`src/rtl/mem_stage_ls.sv`:
```
// mem_stage_ls: MIPS memory stage with byte/half/word loads and stores,
// a request/ready handshake to a variable-latency data memory, a bounded
// wait with bus-error abort, and the M->W pipeline register.

module mem_stage_ls #(
  parameter int ADDR_W     = 32,
  parameter int REG_W      = 5,
  parameter int MAX_WAIT   = 16,
  parameter bit BIG_ENDIAN = 1'b0
) (
  input  logic              clk,
  input  logic              reset,
  input  logic [REG_W-1:0]  WriteRegM,
  input  logic [31:0]       WriteDataM,
  input  logic [ADDR_W-1:0] ALUOutM,
  input  logic              RegWriteM,
  input  logic              MemtoRegM,
  input  logic              MemWriteM,
  input  logic              MemReadM,
  input  logic [1:0]        MemSizeM,
  input  logic              MemSignedM,
  output logic              MemReq,
  output logic              MemWE,
  output logic [ADDR_W-1:0] MemAddr,
  output logic [31:0]       MemWD,
  output logic [3:0]        MemBE,
  input  logic [31:0]       MemRD,
  input  logic              MemReady,
  output logic              StallM,
  output logic              MisalignM,
  output logic              BusErrM,
  output logic              RegWriteW,
  output logic              MemtoRegW,
  output logic [31:0]       ReadDataW,
  output logic [ADDR_W-1:0] ALUOutW,
  output logic [REG_W-1:0]  WriteRegW
);

  typedef enum logic {S_IDLE, S_WAIT} state_t;

  // In WAIT, cnt holds the number of request cycles already spent, so the
  // current cycle is cnt+1 and the last allowed one is reached at MAX_WAIT-1.
  localparam logic [31:0] LAST_CNT = 32'(MAX_WAIT - 1);

  state_t      state, next_state;
  logic [31:0] cnt, next_cnt;

  logic        mem_op, is_load, aligned, complete, w_load;
  logic [1:0]  low_addr, byte_idx;
  logic        half_idx;
  logic [7:0]  byte_sel;
  logic [15:0] half_sel;
  logic [31:0] load_data;

  assign low_addr = ALUOutM[1:0];
  assign byte_idx = BIG_ENDIAN ? ~low_addr : low_addr;
  assign half_idx = BIG_ENDIAN ? ~low_addr[1] : low_addr[1];
  assign mem_op   = MemReadM | MemWriteM;
  assign is_load  = MemReadM & ~MemWriteM;
  assign MemAddr  = {ALUOutM[ADDR_W-1:2], 2'b00};
  assign MemWE    = MemReq & MemWriteM;

  // Alignment check, lane enables and replicated store data by access size
  always_comb begin
    aligned = 1'b1;
    MemBE   = 4'b1111;
    MemWD   = WriteDataM;
    case (MemSizeM)
      2'b00: begin
        aligned = 1'b1;
        MemBE   = 4'b0001 << byte_idx;
        MemWD   = {4{WriteDataM[7:0]}};
      end
      2'b01: begin
        aligned = ~low_addr[0];
        MemBE   = half_idx ? 4'b1100 : 4'b0011;
        MemWD   = {2{WriteDataM[15:0]}};
      end
      default: begin
        aligned = (low_addr == 2'b00);
        MemBE   = 4'b1111;
        MemWD   = WriteDataM;
      end
    endcase
  end

  // Pick the addressed lane out of the read word and extend it to 32 bits
  always_comb begin
    byte_sel  = 8'h00;
    half_sel  = 16'h0000;
    load_data = MemRD;
    case (byte_idx)
      2'd0:    byte_sel = MemRD[7:0];
      2'd1:    byte_sel = MemRD[15:8];
      2'd2:    byte_sel = MemRD[23:16];
      default: byte_sel = MemRD[31:24];
    endcase
    half_sel = half_idx ? MemRD[31:16] : MemRD[15:0];
    case (MemSizeM)
      2'b00:   load_data = {{24{MemSignedM & byte_sel[7]}}, byte_sel};
      2'b01:   load_data = {{16{MemSignedM & half_sel[15]}}, half_sel};
      default: load_data = MemRD;
    endcase
  end

  // Handshake FSM: issue, wait for ready, abort after MAX_WAIT request cycles
  always_comb begin
    next_state = state;
    next_cnt   = cnt;
    MemReq     = 1'b0;
    StallM     = 1'b0;
    MisalignM  = 1'b0;
    BusErrM    = 1'b0;
    complete   = 1'b0;
    case (state)
      S_IDLE: begin
        next_cnt = 32'd0;
        if (mem_op) begin
          if (aligned) begin
            MemReq = 1'b1;
            if (MemReady) begin
              complete = 1'b1;
            end else begin
              StallM     = 1'b1;
              next_state = S_WAIT;
              next_cnt   = 32'd1;
            end
          end else begin
            MisalignM = 1'b1;
          end
        end
      end
      default: begin
        MemReq = 1'b1;
        if (MemReady) begin
          complete   = 1'b1;
          next_state = S_IDLE;
          next_cnt   = 32'd0;
        end else if (cnt == LAST_CNT) begin
          BusErrM    = 1'b1;
          next_state = S_IDLE;
          next_cnt   = 32'd0;
        end else begin
          StallM   = 1'b1;
          next_cnt = cnt + 32'd1;
        end
      end
    endcase
    if (reset) begin
      MemReq    = 1'b0;
      StallM    = 1'b0;
      MisalignM = 1'b0;
      BusErrM   = 1'b0;
      complete  = 1'b0;
    end
  end

  // W advances on a finished access or a non-memory op; otherwise a bubble
  assign w_load = complete | ((state == S_IDLE) & ~mem_op);

  // FSM state, wait counter and the M->W pipeline register
  always_ff @(posedge clk) begin
    if (reset) begin
      state     <= S_IDLE;
      cnt       <= 32'd0;
      RegWriteW <= 1'b0;
      MemtoRegW <= 1'b0;
      ReadDataW <= 32'd0;
      ALUOutW   <= '0;
      WriteRegW <= '0;
    end else begin
      state <= next_state;
      cnt   <= next_cnt;
      if (w_load) begin
        RegWriteW <= RegWriteM;
        MemtoRegW <= MemtoRegM;
        ReadDataW <= (is_load && complete) ? load_data : 32'd0;
        ALUOutW   <= ALUOutM;
        WriteRegW <= WriteRegM;
      end else begin
        RegWriteW <= 1'b0;
        MemtoRegW <= 1'b0;
      end
    end
  end

endmodule
```
`config.mk`:
```
export PLATFORM = ihp-sg13g2
export DESIGN_NAME = mem_stage_ls
export DESIGN_NICKNAME = d
export VERILOG_FILES = /design/src/rtl/mem_stage_ls.sv
export SDC_FILE = /design/constraint.sdc
export NUM_CORES = 1
export LEC_CHECK = 0
export BUFFER_PORTS_ARGS = -buffer_cell sg13g2_buf_2
export CAP_MARGIN = 20
export CORE_MARGIN = 25
export CORE_UTILIZATION = 50
export DETAILED_ROUTE_END_ITERATION = 7
export PLACE_DENSITY_LB_ADDON = 0.2
export SLEW_MARGIN = 20
export SYNTH_ARGS = -nofsm -noshare
export SYNTH_HDL_FRONTEND = slang
export SYNTH_SLANG_ARGS = --single-unit
```
`constraint.sdc`:
```
create_clock -name clk -period 1.8 [get_ports clk]
set_input_delay 0.36 -clock clk [delete_from_list [all_inputs] [get_ports clk]]
set_output_delay 0.36 -clock clk [all_outputs]
set_load 0.03 [all_outputs]
```
==> results of run 1 <==
[Yosys cell counts]
cell type / instances
tielo: 1
mux4_1: 2
buf_1: 77
xor2_1: 24
and3_1: 2
nor4_2: 1
nand4_1: 13
and2_1: 8
nand3_1: 28
buf_2: 13
or3_1: 2
xnor2_1: 6
nor3_2: 3
inv_1: 8
dfrbpq_1: 104
or2_1: 2
o21ai_1: 16
a22oi_1: 31
nand3b_1: 1
tiehi: 1
a21oi_1: 58
nand2b_1: 11
and4_1: 4
a21o_1: 18
nor2b_1: 19
nor2_1: 42
nor3_1: 6
nand2_1: 119
nor4_1: 9
mux2_1: 22
a221oi_1: 2
[kinds of logic (layout without fill, tap and decap cells)]
family,Yosys count,count (layout),share of synthesized area (%)
AND/OR/NAND/NOR,270,270,22.1
AO/OA/AOI/OAI,125,125,12.3
flip-flops,104,104,49.6
buffers and inverters,98,341,7.01
XOR/XNOR,30,30,4.24
multiplexers,24,24,4.63
other,2,106,0.141
[state kept, by name, indices dropped and copies added (netlist names)]
signal / count
state: 1
MemtoRegW: 1
RegWriteW: 1
ALUOutW: 32
ReadDataW: 32
WriteRegW: 5
cnt: 32
[power by group through the flow]
stage | Combinational, W | Clock (W) | Sequential, W
2_1_floorplan | 0.000346 | 0 | 0.00332
5_1_grt | 0.000750 | 0.00213 | 0.00324
3_3_place_gp | 0.000676 | 0 | 0.00326
4_1_cts | 0.000690 | 0.00205 | 0.00324
6_report | 0.000693 | 0.00202 | 0.00324
3_5_place_dp | 0.000687 | 0 | 0.00327
[placed cells by master, fill, tap and decap left out, types with 6 or more instances in the layout]
cell / count
buf_2: 259
nand2_1: 119
dfrbpq_1: 104
tiehi: 104
a21oi_1: 58
buf_1: 48
nor2_1: 42
a22oi_1: 31
nand3_1: 28
xor2_1: 24
mux2_1: 22
nor2b_1: 19
a21o_1: 18
inv_1: 16
o21ai_1: 16
buf_16: 16
nand4_1: 13
nand2b_1: 11
and2_1: 8
nor4_1: 6
nor3_1: 6
xnor2_1: 6
[critical path: cells and delay by family (launching register included)]
family	cells	cell delay, ns
and+or+nand+nor	5	0.47
buffers and inverters	2	0.27
DFF	1	0.25
[timing repair]
item	4_1_cts	5_1_grt
setup buffers	0	1
resized for setup	0	4
endpoints found under the setup margin	0	1
[layer usage]
metal | vias up | part of all wire (%) | GRT usage, %
Metal1 | 2844 | - | -
Metal2 | 2400 | 51 | 23.5
Metal3 | 106 | 46 | 15.8
Metal4 | 0 | 2.6 | 0.375
Metal5 | - | 0 | 0
[through the flow]
stage,hold WS (ns),total power [W]
final,0.212,0.00595
after global routing,0.183,0.00613
after CTS,0.201,0.00598
after detailed placement,0.289,0.00396
after global placement,0.282,0.00394
after floorplan,0.287,0.00367
[how the worst max path moves through the flow]
stage,from,endpoint,slack [ns],depth (start not counted)
detailed placement,MemSizeM[1],MemWE,0.20,7
global placement,MemSizeM[1],MemWD[18],0.24,6
finish,cnt[0]$_SDFF_PP0_,StallM,0.14,7
floorplan,MemSizeM[1],MemWE,0.01,7
global route,cnt[18]$_SDFF_PP0_,StallM,0.001,6
CTS,cnt[0]$_SDFF_PP0_,StallM,0.08,7
[cell type report]
type / instances / area [um2]
Clock inverter: 8 / 43.5
Timing Repair Buffer: 308 / 2720
Inverter: 8 / 43.5
Tie cell: 106 / 769
Fill cell: 963 / 6030
Multi-Input combinational cell: 449 / 4480
Clock buffer: 17 / 749
Sequential cell: 104 / 5090
==> results_dict.tcl, run 1 <==
set metrics [dict create \
    fp.dieH_um 193 \
    drv_slew 0 \
    placed_area_mm2 0.0131 \
    clk_latency_ns 0.30 \
    fin_tns_setup_ns 0 \
    coreArea_mm2 0.0199 \
    htreeDepth 4 \
    rsz0062_at_grt "no" \
    hold_buffers 0 \
    numCtsBuffers 17 \
    vias 5350 \
    finalInstanceArea_mm2 0.0139 \
    finalCritPeriodShare_pct 92.2 \
    taps 0 \
    r2r_slack_ns 0.36 \
    switchingPower_w 0.00113 \
    wire_per_inst_um 27.3 \
    detailed_place_hpwl_um 23200 \
    fmax_mhz 603 \
    worstPathArrival_ns 1.30 \
    setup_viol 0 \
    status "complete, but fails checks" \
    syn_area_mm2 0.0103 \
    dr_wl_metal3_um 12600 \
    vias_per_cell 5.35 \
    dieArea_mm2 0.0374 \
    fin_skew_ns 0.00910 \
    clock_sinks 104 \
    grt_max_degree 17 \
    p_seq_share_pct 54.4 \
    path_clk_slew_ns 0.03 \
    min_to "RegWriteW$_SDFF_PP0_" \
    antenna_found_initial 0 \
    port_buffers 252 \
    r2r_end "cnt[31]$_SDFF_PP0_" \
    grt_pass1_wl_um 40400 \
    synthCells 653 \
    cts_tree "done" \
    synth-seq-cells 104 \
    r2r-start "cnt[5]$_SDFF_PP0_" \
    synth_warnings 1 \
    p_leak_nw 468 \
    tightest_slew_ns 0.360 \
    hold_start "RegWriteM" \
    nNetsFinal 1105 \
    maxCapViolCount 0 \
    ios 255 \
    avgSynthCellArea_um2 15.7 \
    comb_power_share_pct 11.7 \
    ys_seq_area_share_pct 49.6 \
    synth_area_leaders "dfrbpq_1 50%, nand2_1 8.4%, buf_1 5.4%, a21oi_1 5.1%, mux2_1 3.9%" \
    relSlewSlack_pct 85.6 \
    start_util_pct 51.6 \
    rr_worst_depth 5 \
    path_max_fanout 8 \
    die_w_um 193 \
    crit_slowest_cell "dfrbpq_1" \
    gr-usage-all-layers_pct 9.70 \
    cpMostUsedCell "buf_2" \
    gp_congestion 0.647 \
    swShare_pct 19.0 \
    antenna_left 0 \
    ir_worst_vdd_mv 14.0 \
    drt_iter0_markers 266 \
    diodes 0 \
    area_growth_pct 35.3 \
    grt_pass1_vias 5750 \
    hp-class "in -> reg" \
    overflow 0 \
    hold_violations 0 \
    yosys.area.top_type_share_pct 49.6 \
    synthDistinctLibCells 31 \
    layout_setup_ws_ns 0.141 \
    max_stage_delay_ns 0.25 \
    cp_cell_sequence "nand4_1 -> buf_2 -> nand2b_1 -> nor3_1 -> or2_1 -> nand2_1 -> buf_2" \
    dr_wl_metal4_um 701 \
    firstDrtPassIters 4 \
    fin_crit_ns 1.66 \
    cp-start-kind "flop" \
    clockBufferDepth 2 \
    p_per_area_mw_per_mm2 428 \
    rows 37 \
    yosysTopAreaCell "dfrbpq_1" \
    fanout_violations 1 \
    fin_util_pct 69.7 \
    crit_required_ns 1.44 \
    violations "fanout limit" \
    holdPathStages 2 \
    layout-drive-gt1-share_pct 28.4 \
    end_kind "output pin" \
    pwr-share-clk_pct 33.9 \
    totalWireLength_um 27300 \
    critical_path_class "reg -> out" \
    drcViolationCount 0 \
    place_ws_ns 0.199 \
    dp.cells 974 \
    p_int_w 0.00482 \
    root_buffer "buf_8" \
    instances_no_fill 1000 \
    metal2_length_um 14000 \
]
Power figures use the tool's default switching activity.
==> run 2: changes to the inputs <==
Settings changed: CELL_PAD_IN_SITES_DETAIL_PLACEMENT from default to 1, CELL_PAD_IN_SITES_GLOBAL_PLACEMENT from default to 2, CORE_UTILIZATION 50 to 31.
==> run 2 against run 1 <==
  * Sequential share of layout area fell by 0.47 points
  * The flow still finishes with violations (fanout limit)
  * Clock skew shrank 0.0058 ns
  * Fmax hardly changed
  * Combinational power is 3.5% higher
  * Global-route usage shrank 2.2 points
  * Largest cell class unchanged
  * Total power is 1.1% higher
  * Clock-buffer cell count did not move
  * Final cell count increased by 1.6%
  * Register-to-register slack got worse by 0.08 ns
  * Sequential power barely moved
  * Die area increased by 44%
  * Critical endpoint unchanged
==> results_dict.tcl, run 2 (synthesis results as in run 1) <==
set metrics [dict create \
    status "complete, but fails checks" \
    violations "fanout limit" \
    cp_cell_sequence "nor4_2 -> nand4_1 -> nor3_1 -> or2_2 -> nand2_2 -> buf_4" \
    layout-drive-gt1-share_pct 28.4 \
    grt_max_degree 17 \
    clk_latency_ns 0.30 \
    p_int_w 0.00483 \
    numCtsBuffers 17 \
    crit_required_ns 1.44 \
    tightest_slew_ns 0.373 \
    final_common_cell "buf_2" \
    antenna_found_initial 0 \
    p_leak_nw 1120 \
    htreeDepth 4 \
    gr-usage-all-layers_pct 7.54 \
    vias 5293 \
    reg_top3 "ALUOutW: 32 flops, ReadDataW: 32 flops, cnt: 32 flops" \
    port_buffers 252 \
    critPathTopFamily "simple AND/OR/NAND/NOR gates" \
    hp-class "in -> reg" \
    dr_wl_metal4_um 164 \
    metal2_length_um 15500 \
    diodes 0 \
    comb_power_share_pct 11.9 \
    drcViolationCount 0 \
    hold_buffers 0 \
    totalWireLength_um 30900 \
    detailed_place_hpwl_um 26000 \
    hold_violations 0 \
    cts_tree "done" \
    coreArea_mm2 0.0322 \
    fmax_mhz 602 \
    grt_pass1_wl_um 45200 \
    die_w_um 232 \
    pwr-share-clk_pct 34.3 \
    cp_num_buf_inv 1 \
    drt_iter0_markers 343 \
    vias_per_cell 5.21 \
    fin_crit_ns 1.66 \
    dieArea_mm2 0.0539 \
    fin_tns_setup_ns 0 \
    ir_worst_vdd_mv 7.56 \
    crit_slowest_cell "dfrbpq_1" \
    antenna_left 0 \
    swShare_pct 19.7 \
    finalCritPeriodShare_pct 92.3 \
    relSlewSlack_pct 85.1 \
    setup_viol 0 \
    grt_pass1_vias 6029 \
    p_per_area_mw_per_mm2 427 \
    maxCapViolCount 0 \
    p_total_w 0.00601 \
    clock_sinks 104 \
    fanout_violations 1 \
    fp.dieH_um 232 \
    start_util_pct 31.9 \
    holdWs_ns 0.206 \
    clockBufferDepth 2 \
    rows 47 \
    ios 255 \
    path_max_fanout 4 \
    cp-start-kind "flop" \
    worstPathArrival_ns 1.30 \
    root_buffer "buf_8" \
    wire_per_inst_um 30.4 \
    taps 0 \
    path_clk_slew_ns 0.03 \
    critical_path_class "reg -> out" \
    layout_common_cells "257 x buf_2, 118 x nand2_1, 104 x dfrbpq_1, 104 x tiehi, 63 x buf_1" \
    firstDrtPassIters 4 \
    switchingPower_w 0.00118 \
    area_growth_pct 37.0 \
    max_stage_delay_ns 0.22 \
    multiInputGateArea_mm2 0.00451 \
    gp_congestion 0.626 \
    dr_wl_metal3_um 15200 \
    fin_skew_ns 0.00331 \
    fill_cells 2304 \
    nNetsFinal 1121 \
    overflow 0 \
    seq_area_mm2 0.00509 \
    p_seq_share_pct 53.8 \
    end_kind "output pin" \
    drv_slew 0 \
]
==> run 2: changes by cell type in the layout (fill, tap and decap cells not counted), sizes merged <==
cell / before / now
buf: 325 / 341
==> run 2: power by group through the flow <==
stage                     clock network (W)  logic [W]  registers, W
after global routing                0.00221   0.000785       0.00324
after detailed placement                  0   0.000719       0.00327
after CTS                           0.00212   0.000721       0.00324
after floorplan                           0   0.000346       0.00332
final                               0.00206   0.000717       0.00324
after global placement                    0   0.000722       0.00326
==> run 2: worst paths after layout <==
path	depth (start not counted)	start	slack, ns	to
worst min-delay path	2	RegWriteM	0.21	RegWriteW$_SDFF_PP0_
worst max-delay path	6	cnt[16]$_SDFF_PP0_	0.14	StallM
worst min register to register	2	ALUOutW[8]$_SDFFE_PP0P_	0.29	ALUOutW[8]$_SDFFE_PP0P_
worst max register to register	7	cnt[0]$_SDFF_PP0_	0.28	cnt[23]$_SDFF_PP0_
==> run 2: routing by layer <==
metal,vias up,part of all wire [%],global-route usage [%]
Metal5,-,0,0
Metal4,0,0.53,0
Metal3,31,49,13.3
Metal2,2392,50,17.2
Metal1,2870,-,-
==> run 2: cell type report <==
class | instances | area share (%)
clock inverter | 8 | 0.309
sequential | 104 | 36.2
inverter | 8 | 0.309
tie | 106 | 5.46
clock buffer | 17 | 5.32
timing repair buffer | 324 | 20.4
multi-input combinational | 449 | 32.0
==> run 2: timing repair <==
| item | 4_1_cts | 5_1_grt |
|---|---|---|
| endpoints found under the setup margin | 2 | 3 |
| pin swaps | 1 | 4 |
| setup buffers | 1 | 3 |
| gates resized for setup | 3 | 7 |
==> run 2: through the flow <==
stage	util, %	setup slack, ns	std cells	area [um2]
2_1_floorplan	-	0.0121	757	11000
6_report	43.7	0.139	1016	14100
3_3_place_gp	40.9	0.155	987	13200
3_5_place_dp	40.9	0.137	987	13200
5_1_grt	43.7	-0.0209	1016	14100
4_1_cts	43.5	-0.0110	1013	14000
